File: src/rtl/rom_arbiter.sv
// rom_arbiter: shares one synchronous ROM read port between two requesters, round-robin by default.
// Define ROM_ARB_FIXED_PRIO_EN to give requester 0 strict priority over requester 1.
module rom_arbiter #(
    parameter int ADDR_W = 12,
    parameter int DATA_W = 12
) (
    input  logic              clk,
    input  logic              rst,
    input  logic              req0,
    input  logic [ADDR_W-1:0] addr0,
    output logic              gnt0,
    output logic              rvalid0,
    input  logic              req1,
    input  logic [ADDR_W-1:0] addr1,
    output logic              gnt1,
    output logic              rvalid1,
    output logic [DATA_W-1:0] rdata,
    output logic [ADDR_W-1:0] rom_addr,
    input  logic [DATA_W-1:0] rom_data
);

    logic              w_eff0;
    logic              w_eff1;
    logic              w_pick0;
    logic              w_pick1;

    logic              r_gnt0;
    logic              r_gnt1;
    logic              r_last;
    logic [ADDR_W-1:0] r_rom_addr;
    logic              r_tag1_v;
    logic              r_tag1_id;
    logic              r_tag2_v;
    logic              r_tag2_id;
    logic [DATA_W-1:0] r_rdata;
    logic              r_rvalid0;
    logic              r_rvalid1;

    // A requester is masked while its grant is high, so a one-cycle-late req drop never re-grants.
    assign w_eff0 = req0 & ~r_gnt0;
    assign w_eff1 = req1 & ~r_gnt1;

`ifdef ROM_ARB_FIXED_PRIO_EN
    assign w_pick1 = w_eff1 & ~w_eff0;
`else
    assign w_pick1 = w_eff1 & (~w_eff0 | ~r_last);
`endif
    assign w_pick0 = w_eff0 & ~w_pick1;

    always_ff @(posedge clk or negedge rst) begin
        if (!rst) begin
            r_gnt0     <= 1'b0;
            r_gnt1     <= 1'b0;
            r_last     <= 1'b1;
            r_rom_addr <= '0;
            r_tag1_v   <= 1'b0;
            r_tag1_id  <= 1'b0;
            r_tag2_v   <= 1'b0;
            r_tag2_id  <= 1'b0;
            r_rdata    <= '0;
            r_rvalid0  <= 1'b0;
            r_rvalid1  <= 1'b0;
        end else begin
            r_gnt0 <= w_pick0;
            r_gnt1 <= w_pick1;
            if (w_pick0 | w_pick1) begin
                r_rom_addr <= w_pick1 ? addr1 : addr0;
                r_last     <= w_pick1;
            end
            // Tag stage 2 lines up with the cycle the ROM output holds this grant's data.
            r_tag1_v  <= w_pick0 | w_pick1;
            r_tag1_id <= w_pick1;
            r_tag2_v  <= r_tag1_v;
            r_tag2_id <= r_tag1_id;
            r_rvalid0 <= r_tag2_v & ~r_tag2_id;
            r_rvalid1 <= r_tag2_v & r_tag2_id;
            if (r_tag2_v) begin
                r_rdata <= rom_data;
            end
        end
    end

    assign gnt0     = r_gnt0;
    assign gnt1     = r_gnt1;
    assign rvalid0  = r_rvalid0;
    assign rvalid1  = r_rvalid1;
    assign rdata    = r_rdata;
    assign rom_addr = r_rom_addr;

endmodule

File: config.mk
export PLATFORM = ihp-sg13g2
export DESIGN_NAME = rom_arbiter
export DESIGN_NICKNAME = d
export VERILOG_FILES = /design/src/rtl/rom_arbiter.sv
export SDC_FILE = /design/constraint.sdc
export NUM_CORES = 1
export LEC_CHECK = 0
export BUFFER_PORTS_ARGS = -buffer_cell sg13g2_buf_4
export CAP_MARGIN = 5
export CORE_UTILIZATION = 35
export CTS_CLUSTER_DIAMETER = 150
export DETAILED_ROUTE_END_ITERATION = 7
export HOLD_SLACK_MARGIN = 0.15
export PLACE_DENSITY_LB_ADDON = 0.08
export SYNTH_ARGS = -nofsm -noshare
export SYNTH_HDL_FRONTEND = slang
export SYNTH_SLANG_ARGS = --single-unit
File: constraint.sdc
create_clock -name clk -period 1.3 [get_ports clk]
set_input_delay 0.065 -clock clk [delete_from_list [all_inputs] [get_ports clk]]
set_output_delay 0.065 -clock clk [all_outputs]
set_load 0.03 [all_outputs]
==> results of run 1 <==
[layer usage]
metal / vias to the layer above / routed length (um) / GRT usage, %
Metal2: 502 / 3282 / 17.07
Metal4: 0 / 61 / 0
Metal3: 10 / 2296 / 8.433
Metal5: - / 0 / 0
Metal1: 607 / - / -
[power breakdown]
group	internal, mW	switching [mW]
clock network	0.252	0.216
registers	1.53	0.0648
logic	0.388	0.291
[cells by family after synthesis]
family / Yosys count / share of synthesized area, %
buffers and inverters: 7 / 3.813
AND/OR/NAND/NOR: 32 / 11.04
AO/OA/AOI/OAI: 14 / 6.971
flip-flops: 32 / 68.64
multiplexers: 12 / 9.533
[worst max-delay path, cell delays in order, from the launching register on]
cell           delay (ns)
dfrbpq_1             0.21
nand3b_1             0.12
and2_2               0.13
buf_4                0.11
a22oi_1              0.09
nand2_1              0.06
dlygate4sd3_1        0.38
[area by class of cell]
cell class	count	area (sq um)	area share (%)
timing repair buffer	119	1735	42.53
sequential	32	1568	38.43
multi-input combinational	58	629.6	15.44
clock buffer	9	130.6	3.203
inverter	3	16.33	0.4004
[placed cells by master (no fill, tap or decap)]
| cell type | n |
|---|---|
| buf_4 | 77 |
| dlygate4sd3_1 | 41 |
| dfrbpq_1 | 32 |
| nand2_1 | 24 |
| a22oi_1 | 12 |
| mux2_1 | 12 |
| buf_1 | 7 |
| inv_1 | 3 |
| buf_2 | 3 |
| a21oi_2 | 2 |
| nor2_1 | 2 |
| nor2b_2 | 1 |
| nand2b_1 | 1 |
| nand3b_1 | 1 |
| and2_2 | 1 |
| nor2b_1 | 1 |
| and2_1 | 1 |
[synth_stat cells]
master    instances  area [sq um]
a21oi_2           2         29.03
nand3b_1          1         12.70
a22oi_1          12         130.2
nor2b_2           1         12.70
nand2_1          24         174.2
nor2_1            2         14.52
buf_8             2         47.17
and2_2            1         10.89
nor2b_1           1         9.072
nand2b_1          1         9.072
and2_1            1         9.072
buf_4             1         14.52
buf_2             1         9.072
mux2_1           12         217.7
inv_1             3         16.33
dfrbpq_1         32          1568
[state kept, by name, summed over array words and instances (netlist names)]
register / cells
rvalid0: 1
rdata: 12
r_tag2_id: 1
gnt0: 1
rom_addr: 12
r_last: 1
rvalid1: 1
r_tag2_v: 1
r_tag1_v: 1
r_tag1_id: 1
[final timing paths]
kind,startpoint,to,cells past startpoint
min in group asynchronous,rst,rom_addr[5],2
max in group asynchronous,rst,r_last,4
setup / recovery,r_tag1_id,rom_addr[0],6
hold reg to reg,r_tag1_v,r_tag2_v,0
setup reg to reg,r_tag1_id,rom_addr[0],6
hold / removal,req0,gnt0,3
[repair_timing]
action / CTS / global route
hold buffers: 41 / 0
setup buffers: 0 / 3
endpoints found under the setup margin: 0 / 4
hold endpoints to repair: 32 / 0
gates resized for setup: 0 / 4
==> metrics.md, run 1 <==
| Metric | Value |
|---|---|
| Tap cells | `0` |
| Die area | `13,410 sq um` |
| Die height | `115.8 um` |
| Total track usage | `6.085%` |
| Worst slack at placement | `0.3712 ns` |
| Worst Tran Pin Value | `0.2264 ns` |
| Max FO, Critical Path | `8` |
| H-tree depth | `3` |
| Max-slew violation count | `0` |
| Min Tclk post-route | `1.221 ns` |
| Setup crit end kind | `register` |
| First-pass GRT wire length | `8726 um` |
| Initial antenna violation count | `0` |
| #FFs+latches synth | `32` |
| I/O pin count | `68` |
| Port Buffer Count | `67` |
| Vias in the first global route | `1,265` |
| Placed instance area | `3246 sq um` |
| Initial DRC Count | `80` |
| Synth-to-layout area growth | `78.55%` |
| Layout Cells excl Fill | `between 200 and 250` |
| Fillers | `316` |
| Final WL | `about 5600 um` |
| Vias per inst | `5.063` |
| Initial Utilization | `35.90%` |
| Post-synth cell types | `16` |
| Cell Pwr Density | `approximately 670 nW/um^2` |
| CP required | `1.40 ns` |
| Max Fclk | `818.7 MHz` |
| Syn avg cell area | `23.55 sq um` |
| Core Util, Final | `64.10%` |
| CTS sink count | `32` |
| GRT overflow | `0` |
| Max cap viols | `0` |
| Cts bufs inserted | `9` |
| VDD IR max | `3.665 mV` |
| Clk_skew | `0.001964 ns` |
| DRT Pass-1 Iters | `4` |
| Syn_nets | `137` |
| Final net count | `263` |
| Detailed placer's ending HPWL | `roughly 4000 um` |
| Die X | `115.8 um` |
| WL/cell | `25.52 um` |
| Crit path DAT | `~1.3 ns` |
| Worst skew pair latency | `0.22 ns` |
| Via count | `1,119` |
| CTS tree | `built` |
| Setup CP Type | `reg2reg` |
| # setup viols final | `0` |
| Unrepaired setup endpoints after global routing | `false` |
| Design Power | `between 2 and 3 mW` |
| HP Class | `in2reg` |
| Worst slew margin | `90.97%` |
| Post-synthesis sequential area ratio | `68.64%` |
| Final ANT Viol Nets | `0` |
| Clock-pin slew on the worst setup and hold paths | `0.04 ns` |
| Static leakage | `183.7 nW` |
| WHS | `0.1576 ns` |
| RePlAce Congestion | `0.5279` |
| Final setup margin | `0.07857 ns` |
| Status | `completed` |
| Design area | `4079 sq um` |
| Ys Warns | `1` |
| Layout cell share with drive strength beyond 1 | `38.01%` |
| # placed instances | `between 150 and 200` |
| Final hold vios | `0` |
| Setup TNS Final | `0 ns` |
| N_diodes | `0` |
| Startpoint types | `register` |
| DRC viols | `0` |
| Number of placement rows | `21` |
| Post-Synthesis Cells | `97` |
| Max-fanout violation count | `0` |
| R2R setup slack | `0.08 ns` |
| Final Cycle Share | `a little over nine tenths` |
| Clock root buffer | `buf_4` |
| Mapped Area | `2284 sq um` |
| Largest net degree at the start of global routing | `9` |
| Clock buffer depth | `2` |
| Core Box Area | `between 6000 and 7000 sq um` |
(Power assumes the default switching activity.)
==> run 2, diff against run 1 <==
==> constraint.sdc (replaced) <==
create_clock -name clk -period 1.3 [get_ports clk]
set_input_delay 0.13 -clock clk [delete_from_list [all_inputs] [get_ports clk]]
set_output_delay 0.13 -clock clk [all_outputs]
set_load 0.03 [all_outputs]
==> metrics.md, run 2 (synthesis results as in run 1) <==
| Metric | Value |
|---|---|
| Largest net degree at the start of global routing | `9` |
| Worst Tran Pin Value | `~0.22 ns` |
| DRC viols | `0` |
| Startpoint types | `register` |
| Cell Pwr Density | `676.9 nW/um^2` |
| # setup viols final | `0` |
| Initial DRC Count | `41` |
| RePlAce Congestion | `0.5233` |
| WHS | `0.1886 ns` |
| Metal2 Resource Use GR | `15.31%` |
| Logic pwr share | `25.1%` |
| Setup CP Type | `reg2reg` |
| Detailed placer's ending HPWL | `between 3000 and 4000 um` |
| Crit path DAT | `about 1.3 ns` |
| Cts bufs inserted | `9` |
| Slowest cell on crit path | `dlygate4sd3_1` |
| Final net count | `263` |
| Vias per inst | `5.000` |
| Die area | `13,410 sq um` |
| Max-fanout violation count | `0` |
| Most frequent cells in the layout | `buf_4, dlygate4sd3_1, dfrbpq_1` |
| Clock root buffer | `buf_4` |
| Via count | `1,105` |
| Layout cell share with drive strength beyond 1 | `a little under two fifths` |
| Worst slew margin | `91.34%` |
| Design area | `4050 sq um` |
| HP Class | `in2reg` |
| Status | `completed` |
| # placed instances | `168` |
| Critical path cell sequence | `nand3b_1, and2_2, buf_4, a22oi_1, nand2_1, dlygate4sd3_1` |
| Sw power | `~0.57 mW` |
| Die height | `115.8 um` |
| Net Sw Frac | `20.63%` |
| H-tree depth | `3` |
| Initial Utilization | `35.90%` |
| Setup TNS Final | `0 ns` |
| Final ANT Viol Nets | `0` |
| Synth-to-layout area growth | `77.28%` |
| Metal3 Track Usage GR | `8.668%` |
| I/O pin count | `just under 70` |
| Max cap viols | `0` |
| Min Tclk post-route | `1.221 ns` |
| GRT overflow | `0` |
| Largest stage delay, worst path | `0.39 ns` |
| Final WL | `~5300 um` |
| Fillers | `between 200 and 300` |
| Setup crit end kind | `register` |
| Final Cycle Share | `a little over nine tenths` |
| Clk_skew | `0.002584 ns` |
| Int Power | `2.176 mW` |
| CTS tree | `built` |
| Max Fclk | `~820 MHz` |
| Worst skew pair latency | `0.21 ns` |
| Layout Cells excl Fill | `221` |
| Max FO, Critical Path | `8` |
| Unrepaired setup endpoints after global routing | `false` |
| Clock-pin slew on the worst setup and hold paths | `0.04 ns` |
| Tap cells | `0` |
| VDD IR max | `3.837 mV` |
| Sequential power share | `57.9%` |
| Initial antenna violation count | `0` |
| Port Buffer Count | `67` |
| WL/cell | `between 20 and 25 um` |
| Placed instance area | `3244 sq um` |
| Number of placement rows | `21` |
| Total track usage | `5.776%` |
| N_diodes | `0` |
| Metal4 usage | `0%` |
| GRT busiest layer | `Metal2` |
| Core Box Area | `6363 sq um` |
| Die X | `115.8 um` |
| Static leakage | `189.1 nW` |
| Vias in the first global route | `between 1,000 and 1,500` |
| First-pass GRT wire length | `between 8000 and 9000 um` |
| DRT Pass-1 Iters | `4` |
| Commonest non-fill, non-tap cell in the layout | `buf_4` |
| Power share of the clock group | `17.0%` |
| Clock buffer depth | `2` |
| CTS sink count | `32` |
| CP required | `1.39 ns` |
| Max-slew violation count | `0` |
| Final hold vios | `0` |
## run 2: critical path, delay by kind of cell (launching register included)
| kind | cells | cell delay [ns] |
|---|---|---|
| buffers and inverters | 2 | 0.49 |
| DFF | 1 | 0.20 |
| AOI/OAI and AO/OA | 1 | 0.09 |
| and+or+nand+nor | 3 | 0.32 |
## run 2: through the flow
step	setup WS, ns	utilization [%]	power (mW)
final	0.07909	63.64	2.741
after global routing	0.004662	63.64	2.858
after CTS	0.01019	62.79	2.746
after detailed placement	0.3309	50.98	2.153
after global placement	0.3627	50.98	2.146
after floorplan	0.4982	-	1.868
## run 2: worst paths after layout
path | slack, ns | cells after the start | startpoint | to
max | 0.08 | 6 | r_tag1_id | rom_addr[1]
min | 0.19 | 3 | req1 | r_tag1_v
max reg2reg | 0.08 | 6 | r_tag1_id | rom_addr[1]
min reg2reg | 0.19 | 0 | r_tag1_v | r_tag2_v
max in group asynchronous | 0.52 | 3 | rst | rdata[1]
min in group asynchronous | 0.49 | 2 | rst | rom_addr[5]
## run 2: per-layer routing
metal   wire [um]  up-vias  part of all wire (%)
Metal4         29        0                  0.55
Metal3       2294        5                    44
Metal2       2931      494                    56
Metal1          -      606                     -
Metal5          0        -                     0
## run 2: layout make-up
type                    instances  area (sq um)  area share (%)
multi-input cells              58         629.6           15.55
flip-flops and latches         32          1568           38.71
repair buffers                119          1706           42.11
clock buffers                   9         130.6           3.226
inverters                       3         16.33          0.4032
## run 2: power by group through the flow
stage                     clock, mW  combinational [mW]  sequential (mW)
after detailed placement          0               0.551             1.60
after floorplan                   0               0.145             1.72
after global placement            0               0.546             1.60
final                         0.466               0.688             1.59
after global routing          0.521               0.735             1.60
after CTS                     0.479               0.678             1.59
## run 2: repair_timing
action	CTS	global route
endpoints found under the setup margin	0	6
setup buffers	0	6
hold buffers	38	0
endpoints found under the hold margin	29	0
gates resized for setup	0	4
==> run 3, diff against run 2 <==
--- a/config.mk
+++ b/config.mk
@@ -5,6 +5,7 @@
 export SDC_FILE = /design/constraint.sdc
 export NUM_CORES = 1
 export LEC_CHECK = 0
+export ABC_AREA = 1
 export BUFFER_PORTS_ARGS = -buffer_cell sg13g2_buf_4
 export CAP_MARGIN = 5
 export CORE_UTILIZATION = 35
==> metrics.md, run 3 <==
| Metric | Value |
|---|---|
| Initial antenna violation count | `0` |
| Sw power | `0.6839 mW` |
| Final Cycle Share | `81.50%` |
| Die height | `between 100 and 150 um` |
| Final hold vios | `0` |
| Post-cts repair resize count | `0` |
| Syn avg cell area | `19.21 sq um` |
| Number of placement rows | `22` |
| Mapped Area | `2689 sq um` |
| Synth-to-layout area growth | `56.48%` |
| WL/cell | `approximately 24 um` |
| Initial Utilization | `37.01%` |
| Clk_skew | `0.002793 ns` |
| Setup crit end kind | `register` |
| Status | `completed` |
| Int Power | `around 2.3 mW` |
| Final WL | `5895 um` |
| Static leakage | `between 200 and 250 nW` |
| GRT overflow | `0` |
| Post-Synthesis Cells | `140` |
| Post-synth cell types | `19` |
| Total track usage | `5.562%` |
| Area share of the largest cell type after synthesis | `58.30%` |
| Clock root buffer | `buf_4` |
| R2R setup slack | `0.35 ns` |
| CTS tree | `built` |
| Startpoint types | `input port` |
| I/O pin count | `68` |
| Clock-pin slew on the worst setup and hold paths | `0.04 ns` |
| Worst Tran Pin Value | `0.2333 ns` |
| Core Box Area | `7265 sq um` |
| Worst skew pair latency | `0.22 ns` |
| # setup viols final | `0` |
| Min Tclk post-route | `1.059 ns` |
| Max cap viols | `0` |
| Max-slew violation count | `0` |
| Worst slew margin | `90.69%` |
| Top-count cell post-synth | `dfrbpq_1` |
| Post-synth top area cell | `dfrbpq_1` |
| Cell Pwr Density | `698.8 nW/um^2` |
| Sequential power share | `55.9%` |
| Area contributors post-synth | `dfrbpq_1, mux2_1, nand3_1, nand2_2, nor2b_2` |
| Port Buffer Count | `67` |
| Net Sw Frac | `a little under a quarter` |
| CTS sink count | `32` |
| VDD IR max | `6.934 mV` |
| Top post-synthesis cells by count | `dfrbpq_1, inv_1, nand3_1` |
| Vias in the first global route | `about 1,400` |
| #FFs+latches synth | `32` |
| Initial DRC Count | `74` |
| Die X | `122.7 um` |
| DRT Pass-1 Iters | `4` |
| Via count | `approximately 1,200` |
| Sequential Area | `1568 sq um` |
| Final net count | `290` |
| Die area | `roughly 15,000 sq um` |
| Largest net degree at the start of global routing | `9` |
| DRC viols | `0` |
| Logic pwr share | `27.9%` |
| HP Class | `in2reg` |
| N_diodes | `0` |
| Vias per inst | `roughly 5.0` |
| Most frequent cells in the layout | `buf_4, dfrbpq_1, dlygate4sd3_1` |
| Cts bufs inserted | `9` |
| Max FO, Critical Path | `8` |
| Max-fanout violation count | `0` |
| Detailed placer's ending HPWL | `about 4500 um` |
| Commonest non-fill, non-tap cell in the layout | `buf_4` |
| H-tree depth | `3` |
| Tap cells | `0` |
| Layout cell share with drive strength beyond 1 | `42.74%` |
| Post-synthesis sequential area ratio | `58.30%` |
| Ys Warns | `1` |
| Max Fclk | `943.8 MHz` |
| Unrepaired setup endpoints after global routing | `false` |
| First-pass GRT wire length | `9230 um` |
| Clock buffer depth | `2` |
| Fillers | `~370` |
| Final ANT Viol Nets | `0` |
| CP required | `1.40 ns` |
| Setup CP Type | `in2reg` |
| Prevailing post-synth register cell | `dfrbpq_1` |
| Power share of the clock group | `between 10% and 20%` |
| Design Power | `2.940 mW` |
| RePlAce Congestion | `about 0.55` |
| Setup TNS Final | `0 ns` |
| Crit path DAT | `1.16 ns` |
| Syn_nets | `180` |
| Multi-input gate area | `912.6 sq um` |
==> run 3: worst max-delay path: stages <==
cell	delay, ns
dlygate4sd3_1	0.35
buf_4	0.09
inv_1	0.04
nor3_2	0.14
buf_1	0.23
nor3_1	0.08
nor2_2	0.06
nand2_2	0.04
==> run 3: kinds of logic (layout without fill, tap and decap cells) <==
logic type / count (synthesis) / after routing / synth area share [%]
simple gates: 69 / 69 / 25.17
flops: 32 / 32 / 58.30
buf+inv: 25 / 133 / 7.760
mux: 12 / 12 / 8.097
compound gates: 2 / 2 / 0.6748
==> run 3: cell type report <==
type | instances | share of cell area, %
flip-flops and latches | 32 | 37.26
repair buffers | 106 | 35.45
multi-input cells | 83 | 21.69
clock buffers | 9 | 3.105
inverters | 18 | 2.501
==> run 3: power by group through the flow <==
stage               Combinational (mW)  Clock (mW)  Sequential [mW]
floorplan                        0.299           0             1.80
global placement                 0.773           0             1.65
detailed placement               0.777           0             1.66
CTS                              0.829       0.487             1.65
global route                     0.875       0.529             1.66
finish                           0.819       0.477             1.64
==> run 3: path summary, 6_finish.rpt <==
path	startpoint	to	cells past startpoint
worst max-delay path	req0	rom_addr[3]	8
worst min-delay path	addr1[0]	rom_addr[0]	5
worst max register to register	r_tag1_id	rom_addr[9]	6
worst min register to register	r_tag1_v	r_tag2_v	0
max in group asynchronous	rst	rdata[3]	4
min in group asynchronous	rst	rom_addr[4]	2
==> run 3: stage by stage <==
stage | hold slack, ns | instance area, sq um | cells | utilization (%) | worst slack (ns)
after CTS | 0.1540 | 4208 | 248 | 57.92 | 0.2400
final | 0.1616 | 4208 | 248 | 57.92 | 0.2405
after global routing | 0.1537 | 4208 | 248 | 57.92 | 0.1742
after global placement | 0.1854 | 3652 | 213 | 50.27 | 0.3676
after detailed placement | 0.1842 | 3652 | 213 | 50.27 | 0.3614
after floorplan | 0.1836 | 2689 | 140 | - | 0.4586
==> run 3: what timing repair did <==
action | in CTS | in global routing
hold buffers | 26 | 0
endpoints found under the hold margin | 30 | 0
setup buffers | 0 | 0
==> run 3: routing by layer <==
metal | GRT usage [%] | wire (um) | vias up
Metal5 | 0 | 0 | -
Metal4 | 0 | 13 | 0
Metal3 | 8.853 | 2599 | 4
Metal2 | 14.04 | 3282 | 559
Metal1 | - | - | 686
